===== src/rtl/el2_dec_trigger_hit.sv =====
// el2_dec_trigger_hit: D->X->R trigger hit pipeline with sticky status; pair chaining built only with EL2_TRIGGER_CHAIN_EN
module el2_dec_trigger_hit #(
  parameter int NUM_TRIG = 4
) (
  input  logic                clk,
  input  logic                rst,
  input  logic [NUM_TRIG-1:0] trig_match_d,
  input  logic                i0_valid_d,
  input  logic                pipe_adv,
  input  logic                flush,
  input  logic                dbg_mode,
  input  logic [NUM_TRIG-1:0] trig_chain,
  input  logic [NUM_TRIG-1:0] trig_action,
  input  logic [NUM_TRIG-1:0] hit_clr,
  output logic [NUM_TRIG-1:0] trig_hit_r,
  output logic                trig_bkpt_r,
  output logic                trig_halt_r,
  output logic [NUM_TRIG-1:0] trig_hit_sts
);
  logic [NUM_TRIG-1:0] q_d, x_hit, r_hit;
  logic                x_vld, r_vld, unused_chain;
`ifdef EL2_TRIGGER_CHAIN_EN
  // a chained pair reports a hit on both members only when both match
  always_comb begin
    q_d[1:0] = trig_chain[0] ? {2{&trig_match_d[1:0]}} : trig_match_d[1:0];
    q_d[3:2] = trig_chain[2] ? {2{&trig_match_d[3:2]}} : trig_match_d[3:2];
    unused_chain = trig_chain[1] ^ trig_chain[3];
  end
`else
  // without chaining every trigger stands alone
  always_comb begin
    q_d = trig_match_d;
    unused_chain = ^trig_chain;
  end
`endif
  // X and R stages hold on stall, but flush always kills their valids
  always_ff @(posedge clk or posedge rst) begin
    if (rst) begin
      x_vld <= 1'b0;
      x_hit <= '0;
      r_vld <= 1'b0;
      r_hit <= '0;
      trig_hit_sts <= '0;
    end else begin
      x_vld <= pipe_adv ? (i0_valid_d & ~dbg_mode & ~flush) : (x_vld & ~flush);
      x_hit <= pipe_adv ? q_d : x_hit;
      r_vld <= (pipe_adv ? x_vld : r_vld) & ~flush;
      r_hit <= pipe_adv ? x_hit : r_hit;
      trig_hit_sts <= trig_hit_r | (trig_hit_sts & ~hit_clr);
    end
  end
  // halt outranks breakpoint; action is taken from the value seen at R
  always_comb begin
    trig_hit_r = r_hit & {NUM_TRIG{r_vld}};
    trig_halt_r = |(trig_hit_r & trig_action);
    trig_bkpt_r = |trig_hit_r & ~trig_halt_r;
  end
endmodule


===== config.mk =====
export PLATFORM = asap7
export DESIGN_NAME = el2_dec_trigger_hit
export DESIGN_NICKNAME = d
export VERILOG_FILES = /design/src/rtl/el2_dec_trigger_hit.sv
export SDC_FILE = /design/constraint.sdc
export NUM_CORES = 1
export LEC_CHECK = 0
export ABC_AREA = 1
export BUFFER_PORTS_ARGS = -buffer_cell BUFx2_ASAP7_75t_R
export CORE_ASPECT_RATIO = 1.5
export CORE_UTILIZATION = 37
export CORNER = WC
export DETAILED_ROUTE_END_ITERATION = 8
export MAX_ROUTING_LAYER = M5
export PLACE_DENSITY = 0.76
export SYNTH_ARGS = -nofsm -noshare
export SYNTH_HDL_FRONTEND = slang
export SYNTH_SLANG_ARGS = --single-unit

===== constraint.sdc =====
# times in ps, capacitances in fF
create_clock -name clk -period 325 [get_ports clk]
set_clock_uncertainty 5 [all_clocks]
set_input_delay 32.5 -clock clk [delete_from_list [all_inputs] [get_ports clk]]
set_output_delay 32.5 -clock clk [all_outputs]
set_load 2 [all_outputs]

==> flow_summary.json, run 1 <==
{
  "drive_gt1_share_pct": 51.5,
  "instances_no_fill": 178,
  "criticalPathCategory": "reg2out",
  "internal-power_mw": 0.0653,
  "ys_warn_count": 1,
  "critPathArrivalTime_ps": 332,
  "pwr-share-clk_pct": 29.6,
  "rsz0062_at_grt": "yes",
  "fin_nets": 153,
  "core_area_um2": 28.3,
  "gp_congestion": 0.523,
  "fillers": 147,
  "vias": 738,
  "drv_slew": 0,
  "port_buffers": 27,
  "startpoint_type": "flip-flop",
  "power.leakage_nw": 183,
  "synthArstFlopShare_pct": 100,
  "p_switching_mw": 0.0283,
  "wl_per_cell_um": 1.00,
  "area_delta_synth_final_pct": 54.9,
  "seqPwrFrac_pct": 41.2,
  "final_area_um2": 16.7,
  "grt_max_degree": 16,
  "gr-total-overflow": 0,
  "cts_sinks": 14,
  "clock_path_buffers": 2,
  "slew_headroom_pct": 45.2,
  "fp.dieW_um": 6.41,
  "yosysUniqueCellTypes": 16,
  "violations": "setup timing",
  "placed_cells": 156,
  "synthTopCellsByArea": "DFFASRHQNx1 (49%), AOI21x1 (8.6%), AO21x1 (8.1%), NAND2x2 (8.1%), NOR2x2 (5.4%)",
  "clkTransAtPathRegs_ps": 38,
  "fmax_mhz": 2710,
  "firstDrtPassIters": 2,
  "track_usage_pct": 5.83,
  "die_area_um2": 55.2,
  "yosysTopAreaCellShare_pct": 49.2,
  "cts_buffers": 3,
  "ys_ff_latch": 14,
  "cts_tree": "built",
  "finalCriticalPeriod_ps": 370,
  "crit_path_end_kind": "output port",
  "wirelength_um": 178,
  "grt_pass1_wl_um": 316,
  "hold_viol": 0,
  "drt_iter0_drc": 1,
  "route.detailed.drc": 0,
  "combPwrFrac_pct": 29.2,
  "fp-row-count": 24,
  "antennaDiodeCount": 0,
  "via_per_inst": 4.15,
  "ys_seq_area_share_pct": 49.2,
  "ctsRootBufferMaster": "BUFx2",
  "yosysMostFrequentCell": "DFFASRHQNx1",
  "hold_path_class": "in2async",
  "critPathMaxFanout": 4,
  "swShare_pct": 30.2,
  "cts_max_level": 1,
  "dpl_cell_area_um2": 14.4,
  "finalSetupTns_ps": -98.3,
  "worst_pin_slew_ps": 175,
  "die_y_um": 8.61,
  "setup_viol": 6,
  "place_hpwl_um": 140,
  "max-cap-violations": 0,
  "syn_area_per_cell_um2": 0.156,
  "irDropWorstVdd_mv": 1.78,
  "io_pins": 32,
  "synth_top_cell_by_area": "DFFASRHQNx1",
  "power.density_nw_per_um2": 5610,
  "ant_nets": 0,
  "fin_crit_sh_pct": 114,
  "start_util_pct": 38.1,
  "synth-main-ff-cell": "DFFASRHQNx1",
  "mappedNetlistArea_um2": 10.8,
  "timing.final.ws_setup_ps": -44.5,
  "syn_inst": 69,
  "grt_pass1_vias": 761,
  "required_ps": 288,
  "clk_latency_ps": 61,
  "yosys-top-cells-count": "DFFASRHQNx1 (14), AO21x1 (10), INVx1 (10)",
  "status": "finished with violations"
}
-- logic make-up after synthesis --
kind of cell,count (synthesis),share of synthesized area (%)
simple gates,22,24.7
compound gates,18,16.8
other cells,1,0.405
flops,14,49.2
buf+inv,14,8.92
-- power groups by stage --
stage               logic, mW  registers [mW]  clock network, mW
finish                 0.0274          0.0387             0.0277
global route           0.0288          0.0389             0.0296
CTS                    0.0267          0.0387             0.0281
detailed placement     0.0221          0.0395                  0
global placement       0.0218          0.0395                  0
floorplan              0.0162          0.0392                  0
-- repair_timing --
action / 4_1_cts / 5_1_grt
hold buffers: 12 / 0
hold endpoints to repair: 10 / 0
gates resized for setup: 12 / 7
setup buffers: 5 / 2
setup endpoints to repair: 2 / 6
pin swaps: 5 / 1
-- through the flow --
step | util, % | power, mW | hold WS [ps] | setup slack (ps)
floorplan | - | 0.0554 | 37.4 | 45.1
global placement | 50.9 | 0.0612 | 62.4 | 14.9
detailed placement | 50.9 | 0.0617 | 62.5 | 13.1
CTS | 58.1 | 0.0936 | 1.04 | -46.3
global route | 59.0 | 0.0974 | 0.0784 | -61.1
finish | 59.0 | 0.0938 | 1.12 | -44.5
-- metal layers --
layer	routed length [um]	GRT usage, %	up-vias
M1	-	-	318
M2	69	8.73	365
M3	87	9.00	43
M4	12	1.44	12
M5	9	2.74	0
M6	0	-	0
M7	0	-	-
-- flip-flops by register name, summed over array words and instances, names as in the netlist --
name	count
r_hit	4
trig_hit_sts	4
x_hit	4
r_vld	1
x_vld	1
-- critical path, stage by stage, from the launching register on --
cell	delay (ps)
DFFASRHQNx1	98
BUFx6f	39
NOR2x2	21
NAND2x2	27
NAND2x2	18
OR2x6	40
BUFx6f	26
-- area by class of cell --
class,count,area [um^2],share of cell area [%]
timing repair buffer,47,4.02,24.1
clock buffer,4,0.394,2.36
tie,14,0.612,3.66
inverter,11,0.496,2.97
tap,48,1.40,8.38
multi-input combinational,40,4.48,26.8
sequential,14,5.31,31.8
-- layout by cell type (no fill, tap or decap) --
| master | n |
|---|---|
| BUFx2 | 37 |
| DFFASRHQNx1 | 14 |
| TIEHIx1 | 14 |
| INVx1 | 10 |
| AO21x1 | 10 |
| AOI21x1 | 8 |
| BUFx6f | 7 |
| NAND2x2 | 6 |
| BUFx3 | 6 |
| NOR2x1 | 5 |
| AND2x2 | 4 |
| NOR2x2 | 4 |
| INVx2 | 1 |
| OR2x6 | 1 |
| NOR3x1 | 1 |
| NAND2x1 | 1 |
| BUFx8 | 1 |
-- worst paths after layout --
| kind | startpoint | end | slack, ps | cells after the start |
|---|---|---|---|---|
| setup / recovery | r_vld | trig_halt_r | -45 | 6 |
| hold / removal | rst | x_hit[2] | 1 | 2 |
| setup reg to reg | r_vld | trig_hit_sts[0] | 64 | 4 |
| hold reg to reg | x_vld | r_vld | 78 | 1 |
| max in group asynchronous | rst | trig_hit_sts[0] | 272 | 2 |
| min in group clk | pipe_adv | r_vld | 10 | 2 |
No activity file was read; power rests on OpenSTA's default activity.
==> inputs of run 2 (changes only) <==
Settings changed: CTS_BUF_LIST from default to BUFx8_ASAP7_75t_R, SKIP_LAST_GASP from default to 1.
==> run 2 against run 1 <==
The flow still finishes with violations (setup timing). Power is 17% higher. Critical path type unchanged. Largest power group is now clock. Clock power rose by 65%. Sequential power is essentially flat.
==> flow_summary.json, run 2 (synthesis gave the netlist of run 1 again) <==
{
  "r2r_setup_slack_ps": 68,
  "slew_headroom_pct": 45.3,
  "gp_congestion": 0.523,
  "port_buffers": 27,
  "max_stage_delay_ps": 98,
  "worst_pin_slew_ps": 175,
  "layout.cells.most_common": "BUFx2",
  "criticalPathCategory": "reg2out",
  "critPathMaxFanout": 4,
  "crit_path_end_kind": "output port",
  "fin_crit_sh_pct": 111,
  "wl_m4_um": 11,
  "hold_viol": 0,
  "cts_buffers": 3,
  "drt-m2-wl_um": 65,
  "area_delta_synth_final_pct": 51.6,
  "grt_max_degree": 16,
  "fp-row-count": 24,
  "core_area_um2": 28.3,
  "wirelength_um": 166,
  "drt_iter0_drc": 1,
  "grt_pass1_vias": 725,
  "violations": "setup timing",
  "dpl_cell_area_um2": 14.4,
  "crit_buf_inv": 3,
  "slowest_stage": "DFFASRHQNx1",
  "power_mw": 0.110,
  "vias": 704,
  "fp.dieW_um": 6.41,
  "fmax_mhz": 2770,
  "cts_sinks": 14,
  "via_per_inst": 4.09,
  "fin_nets": 147,
  "antennaDiodeCount": 0,
  "route.detailed.drc": 0,
  "irDropWorstVdd_mv": 2.28,
  "finalCriticalPeriod_ps": 361,
  "wl_per_cell_um": 0.965,
  "drv_slew": 0,
  "fin_util_pct": 57.7,
  "ant_nets": 0,
  "reg_top3": "r_hit: 4 flops, trig_hit_sts: 4 flops, x_hit: 4 flops",
  "track_usage_pct": 5.64,
  "drive_gt1_share_pct": 49.2,
  "clock_path_buffers": 2,
  "grt_pass1_wl_um": 299,
  "critPathArrivalTime_ps": 323,
  "setup_viol": 4,
  "timing.final.ws_setup_ps": -35.8,
  "mostFrequentLayoutCells": "BUFx2 (31), DFFASRHQNx1 (14), TIEHIx1 (14)",
  "final_area_um2": 16.4,
  "place_hpwl_um": 140,
  "multiInputGateArea_um2": 4.48,
  "crit_chain": "BUFx6f -> BUFx6f -> AOI21x1 -> NOR2x1 -> NOR3x1 -> BUFx3",
  "die_area_um2": 55.2,
  "required_ps": 288,
  "hold_ws_ps": 0.979,
  "clkTransAtPathRegs_ps": 18,
  "gr-total-overflow": 0,
  "m3_length_um": 78,
  "clk_latency_ps": 61,
  "start_util_pct": 38.1,
  "instances_no_fill": 172,
  "hold_path_class": "in2reg",
  "startpoint_type": "flip-flop",
  "max-cap-violations": 0,
  "cts_max_level": 1,
  "firstDrtPassIters": 2,
  "cpLargestDelayFamily": "buffers and inverters",
  "ctsRootBufferMaster": "BUFx8",
  "cts_tree": "built",
  "cp_common_cell": "BUFx6f",
  "die_y_um": 8.61,
  "power.density_nw_per_um2": 6730,
  "fillers": 150,
  "seqCellArea_um2": 5.31,
  "rsz0062_at_grt": "yes",
  "io_pins": 32,
  "power.leakage_nw": 173,
  "status": "finished with violations",
  "placed_cells": 156
}
-- run 2: layout make-up --
class,instances,area share (%)
multi-input cells,40,27.4
inverters,11,3.03
flip-flops and latches,14,32.4
repair buffers,41,20.6
tie cells,14,3.74
clock buffers,4,4.28
well taps,48,8.56
-- run 2: repair_timing --
item                                    in CTS  in global routing
endpoints found under the setup margin       2                  6
cloned                                       0                  0
hold endpoints to repair                     6                  0
pin swaps                                    5                  2
gates resized for setup                      6                  7
hold buffers                                 6                  0
setup buffers                                5                  1
-- run 2: metrics by stage --
step           TNS (ps)  setup WS [ps]
6_report          -70.7          -35.8
3_5_place_dp          0           13.1
5_1_grt            -130          -48.2
3_3_place_gp          0           14.9
2_1_floorplan         0           45.1
4_1_cts           -96.8          -39.1
-- run 2: tightest hold or removal path, stage by stage --
cell and delay (ps):
BUFx2 19, INVx1 8, AO21x1 28
-- run 2: path summary, 6_finish.rpt --
kind                             from              end  depth (start not counted)
setup / recovery                r_vld      trig_bkpt_r                          6
hold / removal             hit_clr[2]  trig_hit_sts[2]                          3
setup reg to reg                r_vld  trig_hit_sts[0]                          4
hold reg to reg                 x_vld            r_vld                          1
max in group asynchronous         rst  trig_hit_sts[0]                          2
min in group asynchronous         rst         x_hit[2]                          2
-- run 2: metal layers --
layer	up-vias	part of all wire, %	global-route usage (%)
M6	0	0	-
M7	-	0	-
M1	306	-	-
M2	343	39	8.45
M3	40	47	8.11
M4	15	6.6	1.67
M5	0	6.0	3.19
-- run 2: power breakdown --
| group | internal, mW | switching (mW) |
|---|---|---|
| Clock | 0.0325 | 0.0131 |
| Sequential | 0.0354 | 0.00350 |
| Combinational | 0.0133 | 0.0120 |
| Total | 0.0812 | 0.0286 |
==> inputs of run 3 (changes only) <==
Settings changed: CORE_ASPECT_RATIO 1.5 to default, CORE_UTILIZATION 37 to 51, PLACE_DENSITY 0.76 to 0.94, SETUP_SLACK_MARGIN from default to 40.0.
==> run 3 against run 2 <==
The run still ends with setup timing unresolved. Non-clock buffer count is 2 higher. Power is 7.0% lower. Combinational power is 4% higher. Cell area is 2.2% lower. Via count is 9.4% higher. Count of clock-buffer cells in the layout is 1 lower. Maximum frequency is 3.4% lower. Clock power is 19% lower. Global-route usage is 2.4 points higher. Hold slack better by 0.24 ps.
==> flow_summary.json, run 3 (synthesis gave the netlist of run 1 again) <==
{
  "cts_max_level": 1,
  "power_mw": 0.102,
  "gp_congestion": 0.507,
  "grt_max_degree": 16,
  "gr-total-overflow": 0,
  "max-cap-violations": 0,
  "cts_buffers": 3,
  "ctsRootBufferMaster": "BUFx8",
  "mostFrequentLayoutCells": "BUFx2 (32), DFFASRHQNx1 (14), TIEHIx1 (14)",
  "fin_nets": 149,
  "drt_iter0_drc": 14,
  "startpoint_type": "flip-flop",
  "reg_top3": "r_hit: 4 flops, trig_hit_sts: 4 flops, x_hit: 4 flops",
  "area_delta_synth_final_pct": 48.2,
  "fillers": 84,
  "criticalPathCategory": "reg2out",
  "clock_path_buffers": 2,
  "fp.dieW_um": 6.60,
  "start_util_pct": 55.1,
  "finalCriticalPeriod_ps": 373,
  "die_y_um": 6.60,
  "wirelength_um": 196,
  "rsz0062_at_grt": "yes",
  "cts_tree": "built",
  "firstDrtPassIters": 2,
  "antennaDiodeCount": 0,
  "wl_per_cell_um": 1.25,
  "crit_path_end_kind": "output port",
  "hold_path_class": "in2reg",
  "die_area_um2": 43.5,
  "grt_pass1_vias": 799,
  "hold_viol": 0,
  "clk_latency_ps": 60,
  "cts_sinks": 14,
  "fin_crit_sh_pct": 115,
  "critPathArrivalTime_ps": 336,
  "setup_viol": 6,
  "layout.cells.most_common": "BUFx2",
  "timing.final.ws_setup_ps": -48.4,
  "grt_pass1_wl_um": 330,
  "via_per_inst": 4.90,
  "core_area_um2": 19.6,
  "fmax_mhz": 2680,
  "required_ps": 288,
  "pre_cts_ws_ps": 6.69,
  "ant_nets": 0,
  "place_hpwl_um": 145,
  "drv_slew": 0,
  "critPathMaxFanout": 3,
  "power.density_nw_per_um2": 6400,
  "violations": "setup timing",
  "irDropWorstVdd_mv": 2.63,
  "worst_pin_slew_ps": 184,
  "fp-row-count": 16,
  "io_pins": 32,
  "status": "finished with violations",
  "fin_util_pct": 81.6,
  "clkTransAtPathRegs_ps": 18,
  "power.leakage_nw": 181,
  "slew_headroom_pct": 42.5,
  "track_usage_pct": 8.07,
  "vias": 770,
  "drive_gt1_share_pct": 49.6,
  "port_buffers": 27,
  "route.detailed.drc": 0
}
[run 3: what timing repair did]
item / 4_1_cts / 5_1_grt
gates resized for setup: 11 / 4
endpoints found under the hold margin: 6 / 0
pin swaps: 4 / 3
setup buffers: 6 / 2
hold buffers: 6 / 0
endpoints found under the setup margin: 6 / 8
[run 3: worst paths after layout]
path | startpoint | end | slack, ps | cells past startpoint
worst max-delay path | r_vld | trig_halt_r | -48 | 6
worst min-delay path | hit_clr[2] | trig_hit_sts[2] | 1 | 3
worst max register to register | r_vld | trig_hit_sts[1] | 33 | 5
worst min register to register | x_vld | r_vld | 78 | 1
max in group asynchronous | rst | trig_hit_sts[0] | 266 | 2
min in group asynchronous | rst | x_vld | 16 | 2
[run 3: worst max-delay path, stage by stage, from the launching register on]
cell and delay, ps:
DFFASRHQNx1 94, BUFx3 43, NOR2x2 24, NAND2x2 28, NAND2x2 18, OR2x6 41
BUFx6f 26
[run 3: power breakdown]
part           switching, mW  internal (mW)  leakage [nW]
logic                 0.0125         0.0139           139
registers            0.00355         0.0354          32.1
clock network         0.0123         0.0245          9.90
[run 3: area by class of cell]
| type | count | area (um^2) | share of cell area [%] |
|---|---|---|---|
| sequential | 14 | 5.31 | 33.2 |
| multi-input combinational | 40 | 4.48 | 28.0 |
| timing repair buffer | 43 | 3.65 | 22.8 |
| tap | 32 | 0.933 | 5.83 |
| tie | 14 | 0.612 | 3.83 |
| clock buffer | 3 | 0.525 | 3.28 |
| inverter | 11 | 0.496 | 3.10 |
[run 3: layer usage]
metal / vias up / global-route usage [%] / wire, um
M7: - / - / 0
M6: 0 / - / 0
M5: 0 / 3.04 / 6
M4: 8 / 2.18 / 21
M3: 50 / 12.4 / 92
M2: 403 / 12.6 / 76
M1: 309 / - / -
[run 3: metrics by stage]
step	hold WS, ps	setup TNS [ps]	area, um^2	cells
finish	1.22	-166	16.0	157
global route	1.02	-226	16.0	157
CTS	0.785	-157	15.7	155
detailed placement	62.6	0	14.0	140
global placement	62.3	0	14.0	140
floorplan	37.4	0	11.4	82
